**src/rtl/seg7_scroller.sv**
```systemverilog
// Scrolling banner driver for a multiplexed common-segment 7-segment display.
// Slides a NUM_DIGITS-wide window over "UABC-ELECT" plus blank padding.
module seg7_scroller #(
    parameter int NUM_DIGITS  = 4,
    parameter int STEP_CYCLES = 1000,
    parameter int MUX_CYCLES  = 100
) (
    input  logic                  clk,
    input  logic                  rst_n,
    input  logic                  en,
    input  logic                  mode,
    input  logic                  restart,
    output logic [6:0]            segments,
    output logic [NUM_DIGITS-1:0] digit_sel,
    output logic                  done
);

    localparam int SEQ_LEN = 10 + NUM_DIGITS;
    localparam int POS_W   = $clog2(SEQ_LEN);
    localparam int IDX_W   = $clog2(2 * SEQ_LEN);
    localparam int STEP_W  = $clog2(STEP_CYCLES);
    localparam int MUX_W   = (MUX_CYCLES > 1) ? $clog2(MUX_CYCLES) : 1;
    localparam int DIG_W   = (NUM_DIGITS > 1) ? $clog2(NUM_DIGITS) : 1;

    localparam logic [POS_W-1:0]  POS_LAST  = POS_W'(SEQ_LEN - 1);
    localparam logic [STEP_W-1:0] STEP_LAST = STEP_W'(STEP_CYCLES - 1);
    localparam logic [MUX_W-1:0]  MUX_LAST  = MUX_W'(MUX_CYCLES - 1);
    localparam logic [DIG_W-1:0]  DIG_LAST  = DIG_W'(NUM_DIGITS - 1);

    typedef enum logic [1:0] {
        IDLE = 2'd0,
        RUN  = 2'd1,
        DONE = 2'd2
    } state_t;

    state_t              state, state_n;
    logic [POS_W-1:0]    pos, pos_n;
    logic [STEP_W-1:0]   step_cnt, step_n;
    logic [MUX_W-1:0]    scan_cnt, scan_n;
    logic [DIG_W-1:0]    dig, dig_n;
    logic                step_tick;

    logic [IDX_W-1:0]      win_sum;
    logic [IDX_W-1:0]      win_idx;
    logic [6:0]            glyph;
    logic [NUM_DIGITS-1:0] dig_onehot;

    always_ff @(posedge clk or negedge rst_n) begin
        if (!rst_n) begin
            state    <= IDLE;
            pos      <= '0;
            step_cnt <= '0;
            scan_cnt <= '0;
            dig      <= '0;
        end else begin
            state    <= state_n;
            pos      <= pos_n;
            step_cnt <= step_n;
            scan_cnt <= scan_n;
            dig      <= dig_n;
        end
    end

    always_comb begin
        state_n   = state;
        pos_n     = pos;
        step_n    = step_cnt;
        scan_n    = scan_cnt;
        dig_n     = dig;
        step_tick = 1'b0;

        case (state)
            IDLE: begin
                pos_n  = '0;
                step_n = '0;
                scan_n = '0;
                dig_n  = '0;
                if (en) begin
                    state_n = RUN;
                end
            end

            RUN: begin
                // Digit scanning runs even while paused so the frozen frame stays lit.
                if (scan_cnt == MUX_LAST) begin
                    scan_n = '0;
                    dig_n  = (dig == DIG_LAST) ? '0 : dig + 1'b1;
                end else begin
                    scan_n = scan_cnt + 1'b1;
                end

                if (en) begin
                    if (step_cnt == STEP_LAST) begin
                        step_n    = '0;
                        step_tick = 1'b1;
                    end else begin
                        step_n = step_cnt + 1'b1;
                    end
                end

                if (step_tick) begin
                    if (pos != POS_LAST) begin
                        pos_n = pos + 1'b1;
                    end else if (!mode) begin
                        pos_n = '0;
                    end else begin
                        state_n = DONE;
                        step_n  = '0;
                        scan_n  = '0;
                        dig_n   = '0;
                    end
                end
            end

            DONE: begin
                if (!mode) begin
                    state_n = RUN;
                    pos_n   = '0;
                    step_n  = '0;
                    scan_n  = '0;
                    dig_n   = '0;
                end
            end

            default: begin
                state_n = IDLE;
            end
        endcase

        // Restart overrides any step or mode change landing on the same edge.
        if (restart) begin
            state_n = en ? RUN : IDLE;
            pos_n   = '0;
            step_n  = '0;
            scan_n  = '0;
            dig_n   = '0;
        end
    end

    // Window index wraps by a single conditional subtract; pos + dig < 2*SEQ_LEN.
    always_comb begin
        win_sum    = IDX_W'(pos) + IDX_W'(dig);
        win_idx    = (win_sum >= IDX_W'(SEQ_LEN)) ? win_sum - IDX_W'(SEQ_LEN) : win_sum;
        dig_onehot = NUM_DIGITS'(1) << dig;

        case (win_idx[3:0])
            4'd0:    glyph = 7'b0111110;
            4'd1:    glyph = 7'b1110111;
            4'd2:    glyph = 7'b1111100;
            4'd3:    glyph = 7'b0111001;
            4'd4:    glyph = 7'b1000000;
            4'd5:    glyph = 7'b1111001;
            4'd6:    glyph = 7'b0111000;
            4'd7:    glyph = 7'b1111001;
            4'd8:    glyph = 7'b0111001;
            4'd9:    glyph = 7'b0110001;
            default: glyph = 7'b0000000;
        endcase
        if (win_idx >= IDX_W'(10)) begin
            glyph = 7'b0000000;
        end
    end

    always_ff @(posedge clk or negedge rst_n) begin
        if (!rst_n) begin
            segments  <= '0;
            digit_sel <= '0;
            done      <= 1'b0;
        end else begin
            segments  <= (state == RUN) ? glyph : 7'b0000000;
            digit_sel <= (state == RUN) ? dig_onehot : '0;
            done      <= (state == DONE) && !restart;
        end
    end

endmodule

```
**config.mk**
```make
export PLATFORM = asap7
export DESIGN_NAME = seg7_scroller
export DESIGN_NICKNAME = d
export VERILOG_FILES = /design/src/rtl/seg7_scroller.sv
export SDC_FILE = /design/constraint.sdc
export NUM_CORES = 1
export LEC_CHECK = 0
export BUFFER_PORTS_ARGS = -buffer_cell BUFx2_ASAP7_75t_R
export CAP_MARGIN = 25
export CELL_PAD_IN_SITES_DETAIL_PLACEMENT = 0
export CELL_PAD_IN_SITES_GLOBAL_PLACEMENT = 1
export CORE_MARGIN = 1.5
export CORE_UTILIZATION = 30
export CORNER = TC
export DETAILED_ROUTE_END_ITERATION = 8
export MAX_ROUTING_LAYER = M5
export PLACE_DENSITY = 0.65
export RECOVER_POWER = 25
export SETUP_SLACK_MARGIN = 10.0
export SLEW_MARGIN = 10
export SYNTH_ARGS = -nofsm -noshare
export SYNTH_HDL_FRONTEND = slang
export SYNTH_SLANG_ARGS = --single-unit
export TNS_END_PERCENT = 1
```
**constraint.sdc**
```tcl
# times in ps, capacitances in fF
create_clock -name clk -period 760 [get_ports clk]
set_input_delay 76 -clock clk [delete_from_list [all_inputs] [get_ports clk]]
set_output_delay 76 -clock clk [all_outputs]
set_load 5 [all_outputs]
```
-- Word-level counts from Yosys, hierarchy flattened
Memory sizes are Yosys's and may differ from the RTL's.
Index checks and enable logic that the tools add are counted.
- register bits after elaboration: 37
- bits in latches: 0
- memory bits (writable): 0
- bits in read-only memories: 112
- bits of input ports: 5
- output and inout port bits: 12
- word-level logic and storage cells: 79
- memories kept: 1
- $add $sub $neg: 6
- $mul: 0
- divide/modulo/power cells: 0
- $lt $le $gt $ge: 2
- eq/ne operators: 11
- shift-type cells: 1
- mux-type cells: 43
- bitwise gates (word level): 0
- reduce and logical (&&, ||, !) cells: 7
- memory list (memory ; words ; width ; read ports ; clocked after Yosys merged registers in ; write ports ; line ; RTL):
    (no name shown) ; 16 ; 7 ; 1 ; 0 ; 0 ; 146 ; case (win_idx[3:0])
- operators by type and width (operator ; number):
    2-to-1 mux 10 bit ; 7
    2-to-1 mux 7 bit ; 8
    one-hot mux 10 bit (3 select lines) ; 1
    2-to-1 mux 2 bit ; 13
    one-hot mux 7 bit (3 select lines) ; 1
    2-to-1 mux 4 bit ; 5
    inequality test 3 bit (second input constant) ; 4
    one-hot mux 2 bit (3 select lines) ; 2
    one-hot mux 4 bit (3 select lines) ; 1
    adder 10 x 1 -> 10 bit (second input constant) ; 1
    == test 10 bit (second input constant) ; 1
    >= comparator 5 x 4 -> 1 bit (second input constant) ; 2
    adder 7 x 1 -> 7 bit (second input constant) ; 1
    == test 7 bit (second input constant) ; 1
    adder 4 x 2 -> 5 bit ; 1
    2-to-1 mux 5 bit ; 1
    AND reduction 5 bit ; 1
    subtractor 5 x 4 -> 5 bit (second input constant) ; 1
    adder 4 x 1 -> 4 bit (second input constant) ; 1
    == test 2 bit (second input constant) ; 2
    2-to-1 mux 1 bit ; 4
    inequality test 4 bit (second input constant) ; 1
    AND reduction 2 bit ; 2
    nonzero test 4 bit ; 1
    other kinds (7) ; 7

-- Longest topological paths before layout
Gate-level depths: netlist of run 1.
- word-level depth: 8
- depth in mapped cells: 8
- mapped depth without buffers: 7

-- Least setup slack after synthesis of run 1
Ideal clock, no wire load.
- kind: register to register
- from: reg pos[1]
- to: reg segments[3]
- setup time: 19.7 ps
- arrival time: 361.6 ps
- required time: 740.3 ps
- path slack: 378.6 ps
- stages on the path, launching flop included: 8
- buffers on the path: 0
- period minus slack after synthesis: 381.4 ps
- cells stage by stage: DFFASRHQNx1 -> INVx1 -> FAx1 -> NOR2x1 -> OR3x1 -> AND3x1 -> AO22x1 -> OA211x2
- longest elaborated chain between the ends: 6
- elaborated cells between the ends (all ways): 8
- those cells by class: add/sub: 2; order compare: 2; mux: 3; memory: 1
- ends and longest elaborated chain (what ; line ; RTL):
    start, declared ; 37 ; logic [POS_W-1:0] pos, pos_n;
    start signal, assigned ; 57 ; pos <= pos_n;
    adder 4 x 2 -> 5 bit * ; 142 ; win_sum = IDX_W'(pos) + IDX_W'(dig);
    subtractor 5 x 4 -> 5 bit or >= comparator 5 x 4 -> 1 bit (tied branches) ; 143 ; win_idx = (win_sum >= IDX_W'(SEQ_LEN)) ? win_sum - IDX_W'(SEQ_LEN) : win_sum;
    2-to-1 mux 5 bit * ; 143 ;
    memory (16 x 7 bit) or >= comparator 5 x 4 -> 1 bit (tied branches) ; - ;
    2-to-1 mux 7 bit * ; 159 ; if (win_idx >= IDX_W'(10)) begin
    2-to-1 mux 7 bit * ; 170 ; segments <= (state == RUN) ? glyph : 7'b0000000;
    end signal, assigned ; 170 ;
    end, declared ; 13 ; output logic [6:0] segments,
Every way passes the cells marked *; elsewhere a longest branch is shown, timed or not.
A chain may end at the register's enable or synchronous reset.

-- Final worst setup path of run 1
- from: reg dig[0]
- to: reg segments[3]
- longest elaborated chain between the ends: 6
- elaborated cells between the ends (all ways): 8
- those cells by class: add/sub: 2; order compare: 2; mux: 3; memory: 1
- ends and longest elaborated chain (what ; line ; RTL):
    start, declared ; 40 ; logic [DIG_W-1:0] dig, dig_n;
    start signal, assigned ; 60 ; dig <= dig_n;
    adder 4 x 2 -> 5 bit * ; 142 ;
    subtractor 5 x 4 -> 5 bit or >= comparator 5 x 4 -> 1 bit (tied branches) ; 143 ;
    2-to-1 mux 5 bit * ; 143 ;
    memory (16 x 7 bit) or >= comparator 5 x 4 -> 1 bit (tied branches) ; - ;
    2-to-1 mux 7 bit * ; 159 ;
    2-to-1 mux 7 bit * ; 170 ;
Marked as above.

==> metrics.txt, run 1 <==
# TYPE chip_impl_metric gauge
chip_impl_info{name="run_status",value="completed"} 1
chip_impl_metric{name="route.m3.wl",unit="µm"} 225
chip_impl_metric{name="pre_cts_ws",unit="ps"} 340
chip_impl_info{name="worstSetupPathType",value="reg2reg"} 1
chip_impl_metric{name="cts_num_sinks",unit=""} 36
chip_impl_metric{name="grt_first_pass_wirelength",unit="µm"} 836
chip_impl_metric{name="timing.final.crit_share",unit="%"} 55.8
chip_impl_metric{name="required_time_of_the_worst_setup_path",unit="ps"} 797
chip_impl_metric{name="fp.coreArea",unit="µm²"} 101
chip_impl_metric{name="syn-mean-instance-area",unit="µm²"} 0.143
chip_impl_metric{name="finalMaxSlewViolations",unit=""} 0
chip_impl_metric{name="grt_overflow",unit=""} 0
chip_impl_metric{name="share_of_synthesized_registers_carrying_an_async_set_or_reset",unit="%"} 100
chip_impl_metric{name="synth_compound_gate_area_share",unit="%"} 16.0
chip_impl_info{name="post-synth-top-area-cell",value="DFFASRHQNx1"} 1
chip_impl_metric{name="static-leakage-power",unit="nW"} 23.6
chip_impl_metric{name="num_vias",unit=""} 1884
chip_impl_metric{name="synth_area",unit="µm²"} 31.0
chip_impl_metric{name="fmax",unit="GHz"} 2.36
chip_impl_info{name="min-delay-path-class",value="in2async"} 1
chip_impl_metric{name="placementRows",unit=""} 37
chip_impl_metric{name="top_level_i_o_count",unit=""} 17
chip_impl_metric{name="die-area",unit="µm²"} 173
chip_impl_info{name="r2r_end",value="segments[3]"} 1
chip_impl_metric{name="cts_inserted_buffers",unit=""} 5
chip_impl_metric{name="post_drt_wl_per_cell",unit="µm"} 1.41
chip_impl_metric{name="critPathArrivalTime",unit="ps"} 461
chip_impl_metric{name="firstDrtPassIters",unit=""} 2
chip_impl_metric{name="timing.slew.headroom",unit="%"} 51.2
chip_impl_metric{name="antenna_violating_nets_post_route",unit=""} 0
chip_impl_metric{name="post-route-drc-count",unit=""} 0
chip_impl_metric{name="cts-root-to-sink-buffers",unit=""} 2
chip_impl_metric{name="grt_usage",unit="%"} 4.62
chip_impl_metric{name="drt-total-wl",unit="µm"} 478
chip_impl_metric{name="cts_resized",unit=""} 0
chip_impl_metric{name="die_h",unit="µm"} 13.2
chip_impl_metric{name="cts_max_level",unit=""} 2
chip_impl_metric{name="grt_pass1_vias",unit=""} 1806
chip_impl_metric{name="power_per_cell_area",unit="nW/µm²"} 2720
chip_impl_metric{name="tightest_slew",unit="ps"} 156
chip_impl_metric{name="cts-hold-fix-buffers",unit=""} 0
chip_impl_metric{name="wl_m2",unit="µm"} 218
chip_impl_metric{name="final_period_minus_worst_setup_slack",unit="ps"} 424
chip_impl_info{name="critPathCaptureType",value="flip-flop"} 1
chip_impl_metric{name="detailedPlacementHpwl",unit="µm"} 369
chip_impl_info{name="cp-start-kind",value="flip-flop"} 1
chip_impl_metric{name="gp_congestion",unit=""} 0.511
chip_impl_metric{name="nFillCells",unit=""} 494
chip_impl_metric{name="post_synth_fa_ha_maj_area_fraction",unit="%"} 0.659
chip_impl_info{name="yosys-top-cells-count",value="36 x DFFASRHQNx1, 29 x INVx1, 18 x AND3x1"} 1
chip_impl_metric{name="synth_simple_gate_area_share",unit="%"} 26.4
chip_impl_metric{name="layout-area-overhead-vs-synth",unit="%"} 14.5
chip_impl_metric{name="final-setup-viol-count",unit=""} 0
chip_impl_metric{name="reg2reg_depth",unit=""} 7
chip_impl_metric{name="layout_setup_ws",unit="ps"} 336
chip_impl_metric{name="clock_skews",unit="ps"} 5.53
chip_impl_metric{name="antenna_cells",unit=""} 0
chip_impl_info{name="yosys.cell_count.top_type",value="DFFASRHQNx1"} 1
chip_impl_metric{name="yosysTopAreaCellShare",unit="%"} 44.0
chip_impl_metric{name="r2r_slack",unit="ps"} 336
chip_impl_metric{name="setup_bufs_post_cts",unit=""} 0
chip_impl_metric{name="drive_above_1_share",unit="%"} 24.4
chip_impl_metric{name="synth-xor-area-share",unit="%"} 5.27
chip_impl_metric{name="clk_pin_slew_worst_paths",unit="ps"} 33
chip_impl_info{name="cts_tree",value="built"} 1
chip_impl_metric{name="timing.final.hold_violations",unit=""} 0
chip_impl_info{name="crit-reg2reg-launch",value="dig[0]"} 1
chip_impl_metric{name="drt_iter0_drc",unit=""} 50
chip_impl_info{name="clockRootBuffer",value="BUFx2"} 1
chip_impl_info{name="synth_top_flop_cell",value="DFFASRHQNx1"} 1
chip_impl_metric{name="fp.dieW",unit="µm"} 13.2
chip_impl_info{name="rsz0062_at_grt",value="false"} 1
chip_impl_metric{name="worst_ir_drop_vdd",unit="µV"} 775
chip_impl_metric{name="synthesis.instances",unit=""} 217
chip_impl_metric{name="ys_types",unit=""} 35
chip_impl_metric{name="insertion_delay",unit="ps"} 53
chip_impl_metric{name="finalSetupTns",unit="ps"} 0
chip_impl_info{name="combinational_family_with_the_most_area_after_synthesis",value="simple AND/OR/NAND/NOR gates"} 1
chip_impl_metric{name="fin_nets",unit=""} 271
chip_impl_metric{name="drt-vias-per-instance",unit=""} 5.54
chip_impl_metric{name="wl_m4",unit="µm"} 25
chip_impl_info{name="post_synth_main_area_contributors",value="DFFASRHQNx1 44%, AND3x1 5.1%, AND2x2 4.5%, OAI21x1 4.5%, INVx1 4.1%"} 1
chip_impl_metric{name="critical_path.max_fanout",unit=""} 9
chip_impl_metric{name="ys_ff_latch",unit=""} 36
chip_impl_metric{name="synthesis.yosys.warnings",unit=""} 1
chip_impl_metric{name="maxCapViolCount",unit=""} 0
chip_impl_metric{name="maximum_number_of_pins_on_one_net_before_global_route_repair",unit=""} 37
chip_impl_metric{name="place.port_buffers",unit=""} 16
chip_impl_metric{name="start_util",unit="%"} 30.6
chip_impl_metric{name="synth_sequential_area_ratio",unit="%"} 44.0
-- kinds of logic (layout without fill, tap and decap cells) --
group	Yosys count	in the layout
xor+xnor	10	10
compound gates	43	43
fa+ha+maj	1	1
other cells	1	36
flops	36	36
simple gates	87	87
buf+inv	39	53
-- layout make-up --
type	instances	area [µm²]	area share (%)
sequential	36	13.6	38.5
tie	36	1.57	4.44
multi-input combinational	141	15.0	42.2
tap	74	2.16	6.08
timing repair buffer	16	1.17	3.29
clock buffer	8	0.685	1.93
inverter	29	1.27	3.57
-- sequential cells by signal, summed over array words and instances (netlist names) --
register / flops
scan_cnt: 7
segments: 6
dig: 2
state: 2
pos: 4
done: 1
digit_sel: 4
step_cnt: 10
-- worst max-delay path by stage --
stage | cells past startpoint | end | startpoint
2_1_floorplan | 7 | segments[3] | pos[1]
3_3_place_gp | 7 | segments[3] | dig[0]
3_5_place_dp | 7 | segments[3] | dig[0]
4_1_cts | 7 | segments[3] | dig[0]
5_1_grt | 7 | segments[3] | dig[0]
6_report | 7 | segments[3] | dig[0]
-- cells in the final DEF (no fill, tap or decap), types with 2 or more instances in the layout --
| cell | n |
|---|---|
| OAI22x1 | 2 |
| NAND2x1 | 7 |
| AOI22x1 | 2 |
| OA21x2 | 3 |
| AND4x1 | 4 |
| OAI21x1 | 12 |
| OR5x1 | 2 |
| XOR2x2 | 7 |
| OA211x2 | 4 |
| AND2x2 | 16 |
| AO21x1 | 10 |
| OR4x1 | 6 |
| INVx1 | 29 |
| BUFx2 | 23 |
| AOI21x1 | 4 |
| OR3x1 | 14 |
| OR2x2 | 4 |
| DFFASRHQNx1 | 36 |
| XNOR2x1 | 2 |
| AO22x1 | 4 |
| NOR2x1 | 11 |
| AND3x1 | 18 |
| TIEHIx1 | 36 |
-- power breakdown --
group          switching, mW  leakage [nW]  internal [mW]
clock network         0.0181         0.716         0.0136
logic                 0.0146          17.5        0.00923
registers            0.00271          5.38         0.0381
total                 0.0355          23.6         0.0610
-- worst max-delay path: stages, from the launching register on --
cell         delay (ps)
DFFASRHQNx1          95
NOR2x1               30
FAx1                114
NOR2x1               43
OR3x1                25
AND3x1               41
AO22x1               32
OA211x2              27
-- per-stage QoR --
step	util [%]	hold slack (ps)	total power, mW	instances	area (µm²)
2_1_floorplan	-	54.8	0.0624	252	32.5
3_3_place_gp	34.3	59.2	0.0662	332	34.8
3_5_place_dp	34.3	59.2	0.0663	332	34.8
4_1_cts	35.0	50.0	0.0975	340	35.5
5_1_grt	35.0	50.2	0.101	340	35.5
6_report	35.0	48.2	0.0965	340	35.5
-- layer usage --
metal  part of all wire (%)  GRT usage [%]
M7                        0              -
M5                      1.9           1.02
M6                        0              -
M3                       47           6.76
M4                      5.2           1.19
M2                       46           8.32
(Power assumes the default switching activity.)
==> run 2, diff against run 1 <==
--- a/config.mk
+++ b/config.mk
@@ -5,6 +5,7 @@
 export SDC_FILE = /design/constraint.sdc
 export NUM_CORES = 1
 export LEC_CHECK = 0
+export ABC_AREA = 1
 export BUFFER_PORTS_ARGS = -buffer_cell BUFx2_ASAP7_75t_R
 export CAP_MARGIN = 25
 export CELL_PAD_IN_SITES_DETAIL_PLACEMENT = 0
==> constraint.sdc (replaced) <==
# times in ps, capacitances in fF
create_clock -name clk -period 412 [get_ports clk]
set_input_delay 41.2 -clock clk [delete_from_list [all_inputs] [get_ports clk]]
set_output_delay 41.2 -clock clk [all_outputs]
set_load 5 [all_outputs]
==> metrics.txt, run 2 <==
# TYPE chip_impl_metric gauge
chip_impl_info{name="run_status",value="completed"} 1
chip_impl_metric{name="tightest_slew",unit="ps"} 162
chip_impl_info{name="largest_registers",value="step_cnt (10), scan_cnt (7), segments (6)"} 1
chip_impl_metric{name="pre_cts_ws",unit="ps"} 45.2
chip_impl_metric{name="post_route_core_utilization",unit="%"} 35.7
chip_impl_metric{name="worst_ir_drop_vdd",unit="µV"} 2980
chip_impl_metric{name="gp_congestion",unit=""} 0.512
chip_impl_metric{name="finalSetupTns",unit="ps"} 0
chip_impl_info{name="worstPathCellList",value="INVx1 > FAx1 > INVx1 > NAND2x1 > INVx1 > NAND2x1 > NAND2x1 > AND2x2 > OA21x2 > OA21x2"} 1
chip_impl_metric{name="start_util",unit="%"} 30.6
chip_impl_metric{name="fp.coreArea",unit="µm²"} 106
chip_impl_metric{name="critical_path.n_buffers_inverters",unit=""} 3
chip_impl_metric{name="cts_inserted_buffers",unit=""} 5
chip_impl_info{name="top_register",value="step_cnt"} 1
chip_impl_metric{name="max_reg_flops",unit=""} 10
chip_impl_metric{name="synth_sequential_area_ratio",unit="%"} 42.0
chip_impl_metric{name="critical_path.max_fanout",unit=""} 7
chip_impl_metric{name="setup_bufs_post_cts",unit=""} 0
chip_impl_metric{name="critical_path_depth",unit=""} 10
chip_impl_metric{name="critPathArrivalTime",unit="ps"} 412
chip_impl_metric{name="top_level_i_o_count",unit=""} 17
chip_impl_metric{name="cts-hold-fix-buffers",unit=""} 0
chip_impl_metric{name="power_per_cell_area",unit="nW/µm²"} 6950
chip_impl_info{name="post_synth_main_area_contributors",value="DFFASRHQNx1 42%, NAND2x1 9.4%, OAI21x1 6.1%, INVx1 5.5%, AND3x1 5.1%"} 1
chip_impl_metric{name="timing.final.crit_share",unit="%"} 90.7
chip_impl_metric{name="place.detailed.instances",unit=""} 363
chip_impl_metric{name="share_of_synthesized_registers_carrying_an_async_set_or_reset",unit="%"} 100
chip_impl_metric{name="drt-vias-per-instance",unit=""} 5.32
chip_impl_metric{name="layout-area-overhead-vs-synth",unit="%"} 16.9
chip_impl_metric{name="ys_types",unit=""} 31
chip_impl_info{name="timing.critical_path.slowest_stage_cell",value="DFFASRHQNx1"} 1
chip_impl_metric{name="static-leakage-power",unit="nW"} 25.6
chip_impl_metric{name="detailedPlacementHpwl",unit="µm"} 376
chip_impl_metric{name="final_period_minus_worst_setup_slack",unit="ps"} 374
chip_impl_info{name="most_frequent_cells_in_the_layout",value="41 x INVx1, 36 x DFFASRHQNx1, 36 x TIEHIx1, 35 x NAND2x1, 22 x BUFx2"} 1
chip_impl_metric{name="synthesis.instances",unit=""} 238
chip_impl_metric{name="grt_first_pass_wirelength",unit="µm"} 843
chip_impl_metric{name="firstDrtPassIters",unit=""} 2
chip_impl_metric{name="required_time_of_the_worst_setup_path",unit="ps"} 450
chip_impl_info{name="yosys-top-cells-count",value="41 x INVx1, 36 x DFFASRHQNx1, 35 x NAND2x1"} 1
chip_impl_metric{name="drive_above_1_share",unit="%"} 23.1
chip_impl_metric{name="yosysTopAreaCellShare",unit="%"} 42.0
chip_impl_metric{name="grt_pass1_vias",unit=""} 1896
chip_impl_metric{name="placementRows",unit=""} 38
chip_impl_metric{name="grt_overflow",unit=""} 0
chip_impl_info{name="critPathCaptureType",value="flip-flop"} 1
chip_impl_metric{name="grt_usage",unit="%"} 4.62
chip_impl_info{name="yosys.cell_count.top_type",value="INVx1"} 1
chip_impl_metric{name="cts_resized",unit=""} 0
chip_impl_metric{name="final-setup-viol-count",unit=""} 0
chip_impl_metric{name="timing.slew.headroom",unit="%"} 49.4
chip_impl_metric{name="syn-mean-instance-area",unit="µm²"} 0.137
chip_impl_info{name="cts_tree",value="built"} 1
chip_impl_metric{name="reg2reg_depth",unit=""} 10
chip_impl_metric{name="layout_setup_ws",unit="ps"} 38.1
chip_impl_metric{name="synthesis.yosys.warnings",unit=""} 1
chip_impl_info{name="synth_top_flop_cell",value="DFFASRHQNx1"} 1
chip_impl_metric{name="cp_slowest_stage_delay",unit="ps"} 85
chip_impl_metric{name="synth_area",unit="µm²"} 32.5
chip_impl_metric{name="clock_skews",unit="ps"} 5.47
chip_impl_metric{name="place.port_buffers",unit=""} 16
chip_impl_info{name="cp-start-kind",value="flip-flop"} 1
chip_impl_metric{name="drt-total-wl",unit="µm"} 488
chip_impl_metric{name="final_non_filler_cells",unit=""} 371
chip_impl_metric{name="maximum_number_of_pins_on_one_net_before_global_route_repair",unit=""} 37
chip_impl_info{name="most_common_cell_after_layout_fill_and_taps_aside",value="INVx1"} 1
chip_impl_metric{name="antenna_violating_nets_post_route",unit=""} 0
chip_impl_metric{name="fin_nets",unit=""} 300
chip_impl_metric{name="maxCapViolCount",unit=""} 0
chip_impl_metric{name="die-area",unit="µm²"} 180
chip_impl_metric{name="num_vias",unit=""} 1975
chip_impl_info{name="worstSetupPathType",value="reg2reg"} 1
chip_impl_info{name="rsz0062_at_grt",value="false"} 1
chip_impl_metric{name="drt_iter0_drc",unit=""} 51
chip_impl_metric{name="fp.dieW",unit="µm"} 13.4
chip_impl_metric{name="insertion_delay",unit="ps"} 54
chip_impl_metric{name="ys_ff_latch",unit=""} 36
chip_impl_metric{name="post_drt_wl_per_cell",unit="µm"} 1.32
chip_impl_metric{name="post-route-drc-count",unit=""} 0
chip_impl_info{name="post-synth-top-area-cell",value="DFFASRHQNx1"} 1
chip_impl_metric{name="cts_num_sinks",unit=""} 36
chip_impl_metric{name="antenna_cells",unit=""} 0
chip_impl_metric{name="timing.final.hold_violations",unit=""} 0
chip_impl_info{name="clockRootBuffer",value="BUFx2"} 1
chip_impl_metric{name="die_h",unit="µm"} 13.4
chip_impl_info{name="min-delay-path-class",value="in2async"} 1
chip_impl_metric{name="fmax",unit="GHz"} 2.67
chip_impl_metric{name="finalMaxSlewViolations",unit=""} 0
chip_impl_info{name="critical-path-top-delay-family",value="simple AND/OR/NAND/NOR gates"} 1
chip_impl_metric{name="clk_pin_slew_worst_paths",unit="ps"} 36
chip_impl_metric{name="cts-root-to-sink-buffers",unit=""} 2
chip_impl_metric{name="cts_max_level",unit=""} 2
[run 2: changes by cell type after synthesis, moves of 4 or more]
cell / previous run / this run
AO22x1: 4 / 0
AO21x1: 10 / 6
NOR2x1: 11 / 16
OA211x2: 4 / 0
NAND2x2: 0 / 4
OAI21x1: 12 / 17
OR4x1: 6 / 1
INVx1: 29 / 41
AND2x2: 16 / 9
NAND2x1: 7 / 35
NAND3x1: 0 / 5
OR3x1: 14 / 3
[run 2: path summary, 6_finish.rpt]
path | endpoint | slack (ps) | startpoint
hold / removal | scan_cnt[4] | 10 | rst_n
setup reg to reg | segments[6] | 38 | dig[1]
min in group clk | state[0] | 18 | en
setup / recovery | segments[6] | 38 | dig[1]
max in group asynchronous | step_cnt[7] | 364 | rst_n
hold reg to reg | step_cnt[3] | 65 | step_cnt[3]
[run 2: power by group]
group          internal [mW]  leakage [nW]  switching, mW  total (mW)
Combinational         0.0395          19.4         0.0669       0.106
Clock                 0.0258         0.793         0.0357      0.0615
Sequential            0.0858          5.33         0.0101      0.0959
Total                  0.151          25.6          0.113       0.264
[run 2: layout make-up]
type	instances	area, µm²
Clock inverter	1	0.0729
Fill cell	516	68.4
Sequential cell	36	13.6
Multi-Input combinational cell	154	16.6
Timing Repair Buffer	18	1.34
Inverter	43	1.94
Tap cell	76	2.22
Clock buffer	7	0.642
Tie cell	36	1.57
[run 2: logic make-up (layout without fill, tap and decap cells)]
kind of cell             count (synthesis)  in the layout  synth area share (%)
AO/OA/AOI/OAI                           39             39                  14.4
adder cells (fa/ha/maj)                  1              1                 0.628
AND/OR/NAND/NOR                        103            103                  30.5
flip-flops                              36             36                  42.0
other                                    1             36                 0.135
XOR/XNOR                                11             11                  5.43
buffers and inverters                   47             69                  6.91
[run 2: routing by layer]
metal / vias up / GRT usage [%] / routed length [µm]
M2: 1087 / 8.03 / 212
M6: 0 / - / 0
M3: 57 / 7.11 / 238
M7: - / - / 0
M4: 10 / 1.28 / 28
M5: 0 / 0.839 / 7
M1: 821 / - / -
[run 2: stage by stage]
stage	hold WS (ps)	total power, mW	instance area (µm²)
global route	13.0	0.276	38.0
detailed placement	67.6	0.206	37.3
global placement	68.1	0.206	37.3
floorplan	20.0	0.186	34.0
finish	9.91	0.264	38.0
CTS	13.2	0.267	38.0
==> run 3, diff against run 2 <==
--- a/config.mk
+++ b/config.mk
@@ -6,10 +6,11 @@
 export NUM_CORES = 1
 export LEC_CHECK = 0
 export ABC_AREA = 1
-export BUFFER_PORTS_ARGS = -buffer_cell BUFx2_ASAP7_75t_R
+export BUFFER_PORTS_ARGS = -buffer_cell BUFx3_ASAP7_75t_R
 export CAP_MARGIN = 25
 export CELL_PAD_IN_SITES_DETAIL_PLACEMENT = 0
 export CELL_PAD_IN_SITES_GLOBAL_PLACEMENT = 1
+export CORE_ASPECT_RATIO = 1.75
 export CORE_MARGIN = 1.5
 export CORE_UTILIZATION = 30
 export CORNER = TC
==> metrics.txt, run 3 (synthesized netlist as in run 2, its figures left out) <==
# TYPE chip_impl_metric gauge
chip_impl_metric{name="fin_nets",unit=""} 301
chip_impl_metric{name="cts_max_level",unit=""} 2
chip_impl_info{name="timing.critical_path.slowest_stage_cell",value="DFFASRHQNx1"} 1
chip_impl_metric{name="fp.dieW",unit="µm"} 10.9
chip_impl_metric{name="drt_iter0_drc",unit=""} 25
chip_impl_info{name="crit-reg2reg-launch",value="dig[1]"} 1
chip_impl_metric{name="static-leakage-power",unit="nW"} 26.9
chip_impl_metric{name="cp_slowest_stage_delay",unit="ps"} 81
chip_impl_metric{name="grt_first_pass_wirelength",unit="µm"} 925
chip_impl_info{name="clockRootBuffer",value="BUFx4"} 1
chip_impl_metric{name="gp_congestion",unit=""} 0.521
chip_impl_metric{name="wl_m4",unit="µm"} 21
chip_impl_info{name="critical-path-top-delay-family",value="simple AND/OR/NAND/NOR gates"} 1
chip_impl_info{name="most_common_cell_after_layout_fill_and_taps_aside",value="INVx1"} 1
chip_impl_info{name="hold_path.startpoint",value="restart"} 1
chip_impl_metric{name="critical_path.max_fanout",unit=""} 7
chip_impl_metric{name="cts_num_sinks",unit=""} 36
chip_impl_metric{name="detailedPlacementHpwl",unit="µm"} 418
chip_impl_metric{name="antenna_violating_nets_post_route",unit=""} 0
chip_impl_metric{name="top_level_i_o_count",unit=""} 17
chip_impl_metric{name="setup_bufs_post_cts",unit=""} 0
chip_impl_metric{name="layout-area-overhead-vs-synth",unit="%"} 20.9
chip_impl_metric{name="drive_above_1_share",unit="%"} 23.3
chip_impl_metric{name="die_h",unit="µm"} 16.8
chip_impl_metric{name="drt-vias-per-instance",unit=""} 5.03
chip_impl_info{name="min-delay-path-class",value="in2reg"} 1
chip_impl_metric{name="maximum_number_of_pins_on_one_net_before_global_route_repair",unit=""} 37
chip_impl_info{name="cp-start-kind",value="flip-flop"} 1
chip_impl_info{name="most_frequent_cells_in_the_layout",value="41 x INVx1, 36 x DFFASRHQNx1, 36 x TIEHIx1, 35 x NAND2x1, 19 x AND3x1"} 1
chip_impl_metric{name="route.m3.wl",unit="µm"} 307
chip_impl_info{name="top_register",value="step_cnt"} 1
chip_impl_metric{name="critical_path_depth",unit=""} 10
chip_impl_metric{name="grt_usage",unit="%"} 5.05
chip_impl_metric{name="critical_path.n_buffers_inverters",unit=""} 3
chip_impl_metric{name="place.detailed.instances",unit=""} 387
chip_impl_metric{name="post_drt_wl_per_cell",unit="µm"} 1.37
chip_impl_metric{name="tightest_slew",unit="ps"} 165
chip_impl_metric{name="post-route-drc-count",unit=""} 0
chip_impl_metric{name="max_reg_flops",unit=""} 10
chip_impl_metric{name="worst_ir_drop_vdd",unit="µV"} 1840
chip_impl_info{name="critPathCaptureType",value="flip-flop"} 1
chip_impl_info{name="cts_tree",value="built"} 1
chip_impl_metric{name="finalSetupTns",unit="ps"} 0
chip_impl_info{name="worstSetupPathType",value="reg2reg"} 1
chip_impl_metric{name="grt_pass1_vias",unit=""} 1991
chip_impl_metric{name="r2r_slack",unit="ps"} 38
chip_impl_metric{name="clk_pin_slew_worst_paths",unit="ps"} 24
chip_impl_metric{name="cts-root-to-sink-buffers",unit=""} 2
chip_impl_metric{name="power_per_cell_area",unit="nW/µm²"} 7380
chip_impl_metric{name="die-area",unit="µm²"} 182
chip_impl_metric{name="timing.final.crit_share",unit="%"} 90.8
chip_impl_info{name="endpoint",value="segments[6]"} 1
chip_impl_metric{name="grt_overflow",unit=""} 0
chip_impl_metric{name="finalMaxSlewViolations",unit=""} 0
chip_impl_metric{name="place.port_buffers",unit=""} 16
chip_impl_metric{name="critPathArrivalTime",unit="ps"} 415
chip_impl_metric{name="placementRows",unit=""} 50
chip_impl_metric{name="fp.coreArea",unit="µm²"} 106
chip_impl_metric{name="final_non_filler_cells",unit=""} 396
chip_impl_metric{name="antenna_cells",unit=""} 0
chip_impl_metric{name="insertion_delay",unit="ps"} 57
chip_impl_info{name="largest_registers",value="step_cnt (10), scan_cnt (7), segments (6)"} 1
chip_impl_info{name="worstPathCellList",value="INVx1 > FAx1 > INVx1 > NAND2x1 > INVx1 > NAND2x1 > NAND2x1 > AND2x2 > OA21x2 > OA21x2"} 1
chip_impl_metric{name="clock_skews",unit="ps"} 3.22
chip_impl_metric{name="cts_inserted_buffers",unit=""} 5
chip_impl_metric{name="firstDrtPassIters",unit=""} 2
chip_impl_metric{name="final_period_minus_worst_setup_slack",unit="ps"} 374
chip_impl_metric{name="start_util",unit="%"} 30.7
chip_impl_metric{name="cts_resized",unit=""} 0
chip_impl_metric{name="timing.slew.headroom",unit="%"} 48.6
chip_impl_info{name="rsz0062_at_grt",value="false"} 1
chip_impl_metric{name="final-setup-viol-count",unit=""} 0
chip_impl_info{name="r2r_end",value="segments[6]"} 1
chip_impl_metric{name="reg2reg_depth",unit=""} 10
chip_impl_info{name="run_status",value="completed"} 1
chip_impl_metric{name="timing.final.hold_violations",unit=""} 0
chip_impl_metric{name="fmax",unit="GHz"} 2.67
chip_impl_metric{name="required_time_of_the_worst_setup_path",unit="ps"} 453
chip_impl_info{name="crit_path_start",value="dig[1]"} 1
chip_impl_metric{name="wl_m2",unit="µm"} 203
chip_impl_metric{name="maxCapViolCount",unit=""} 0
chip_impl_metric{name="drt-total-wl",unit="µm"} 542
chip_impl_metric{name="num_vias",unit=""} 1992
-- run 3: metal layers --
| metal | global-route usage, % | share of wire (%) |
|---|---|---|
| M7 | - | 0 |
| M5 | 1.26 | 1.8 |
| M6 | - | 0 |
| M4 | 1.12 | 3.9 |
| M2 | 7.43 | 37 |
| M3 | 8.84 | 57 |
-- run 3: final cells by class --
type | count | area (µm²)
sequential | 36 | 13.6
clock inverter | 1 | 0.102
fill | 557 | 66.4
inverter | 43 | 1.94
timing repair buffer | 19 | 1.63
tie | 36 | 1.57
tap | 100 | 2.92
multi-input combinational | 154 | 16.6
clock buffer | 7 | 0.919
-- run 3: worst min-delay path by stage --
stage,end,cells after the start
finish,state[0],3
detailed placement,segments[0],1
global route,state[0],3
CTS,segments[0],2
global placement,segments[0],1
floorplan,dig[0],0
-- run 3: worst reg2reg max path: cells and delay by family (launching register included) --
| family | cells | stage delay [ps] |
|---|---|---|
| compound gates | 2 | 41 |
| fa+ha+maj | 1 | 68 |
| buf+inv | 3 | 78 |
| flops | 1 | 81 |
| simple gates | 4 | 91 |
-- run 3: metrics by stage --
stage	instance area, µm²	power [mW]	hold WS (ps)	setup slack (ps)	utilization [%]
after floorplan	34.0	0.186	20.0	64.4	-
after global placement	38.2	0.210	62.0	45.8	36.2
after detailed placement	38.2	0.211	61.9	40.9	36.2
after CTS	39.3	0.293	12.1	36.8	37.2
after global routing	39.3	0.302	14.2	21.4	37.2
final	39.3	0.290	16.3	38.0	37.2
-- run 3: power by group --
group | switching [mW] | total, mW | internal (mW)
sequential | 0.0100 | 0.0962 | 0.0862
combinational | 0.0678 | 0.111 | 0.0432
clock | 0.0390 | 0.0828 | 0.0438
-- run 3: what timing repair did --
| action | CTS | global route |
|---|---|---|
| endpoints found under the setup margin | 0 | 0 |
| hold endpoints to repair | 17 | 0 |
| hold buffers | 1 | 0 |
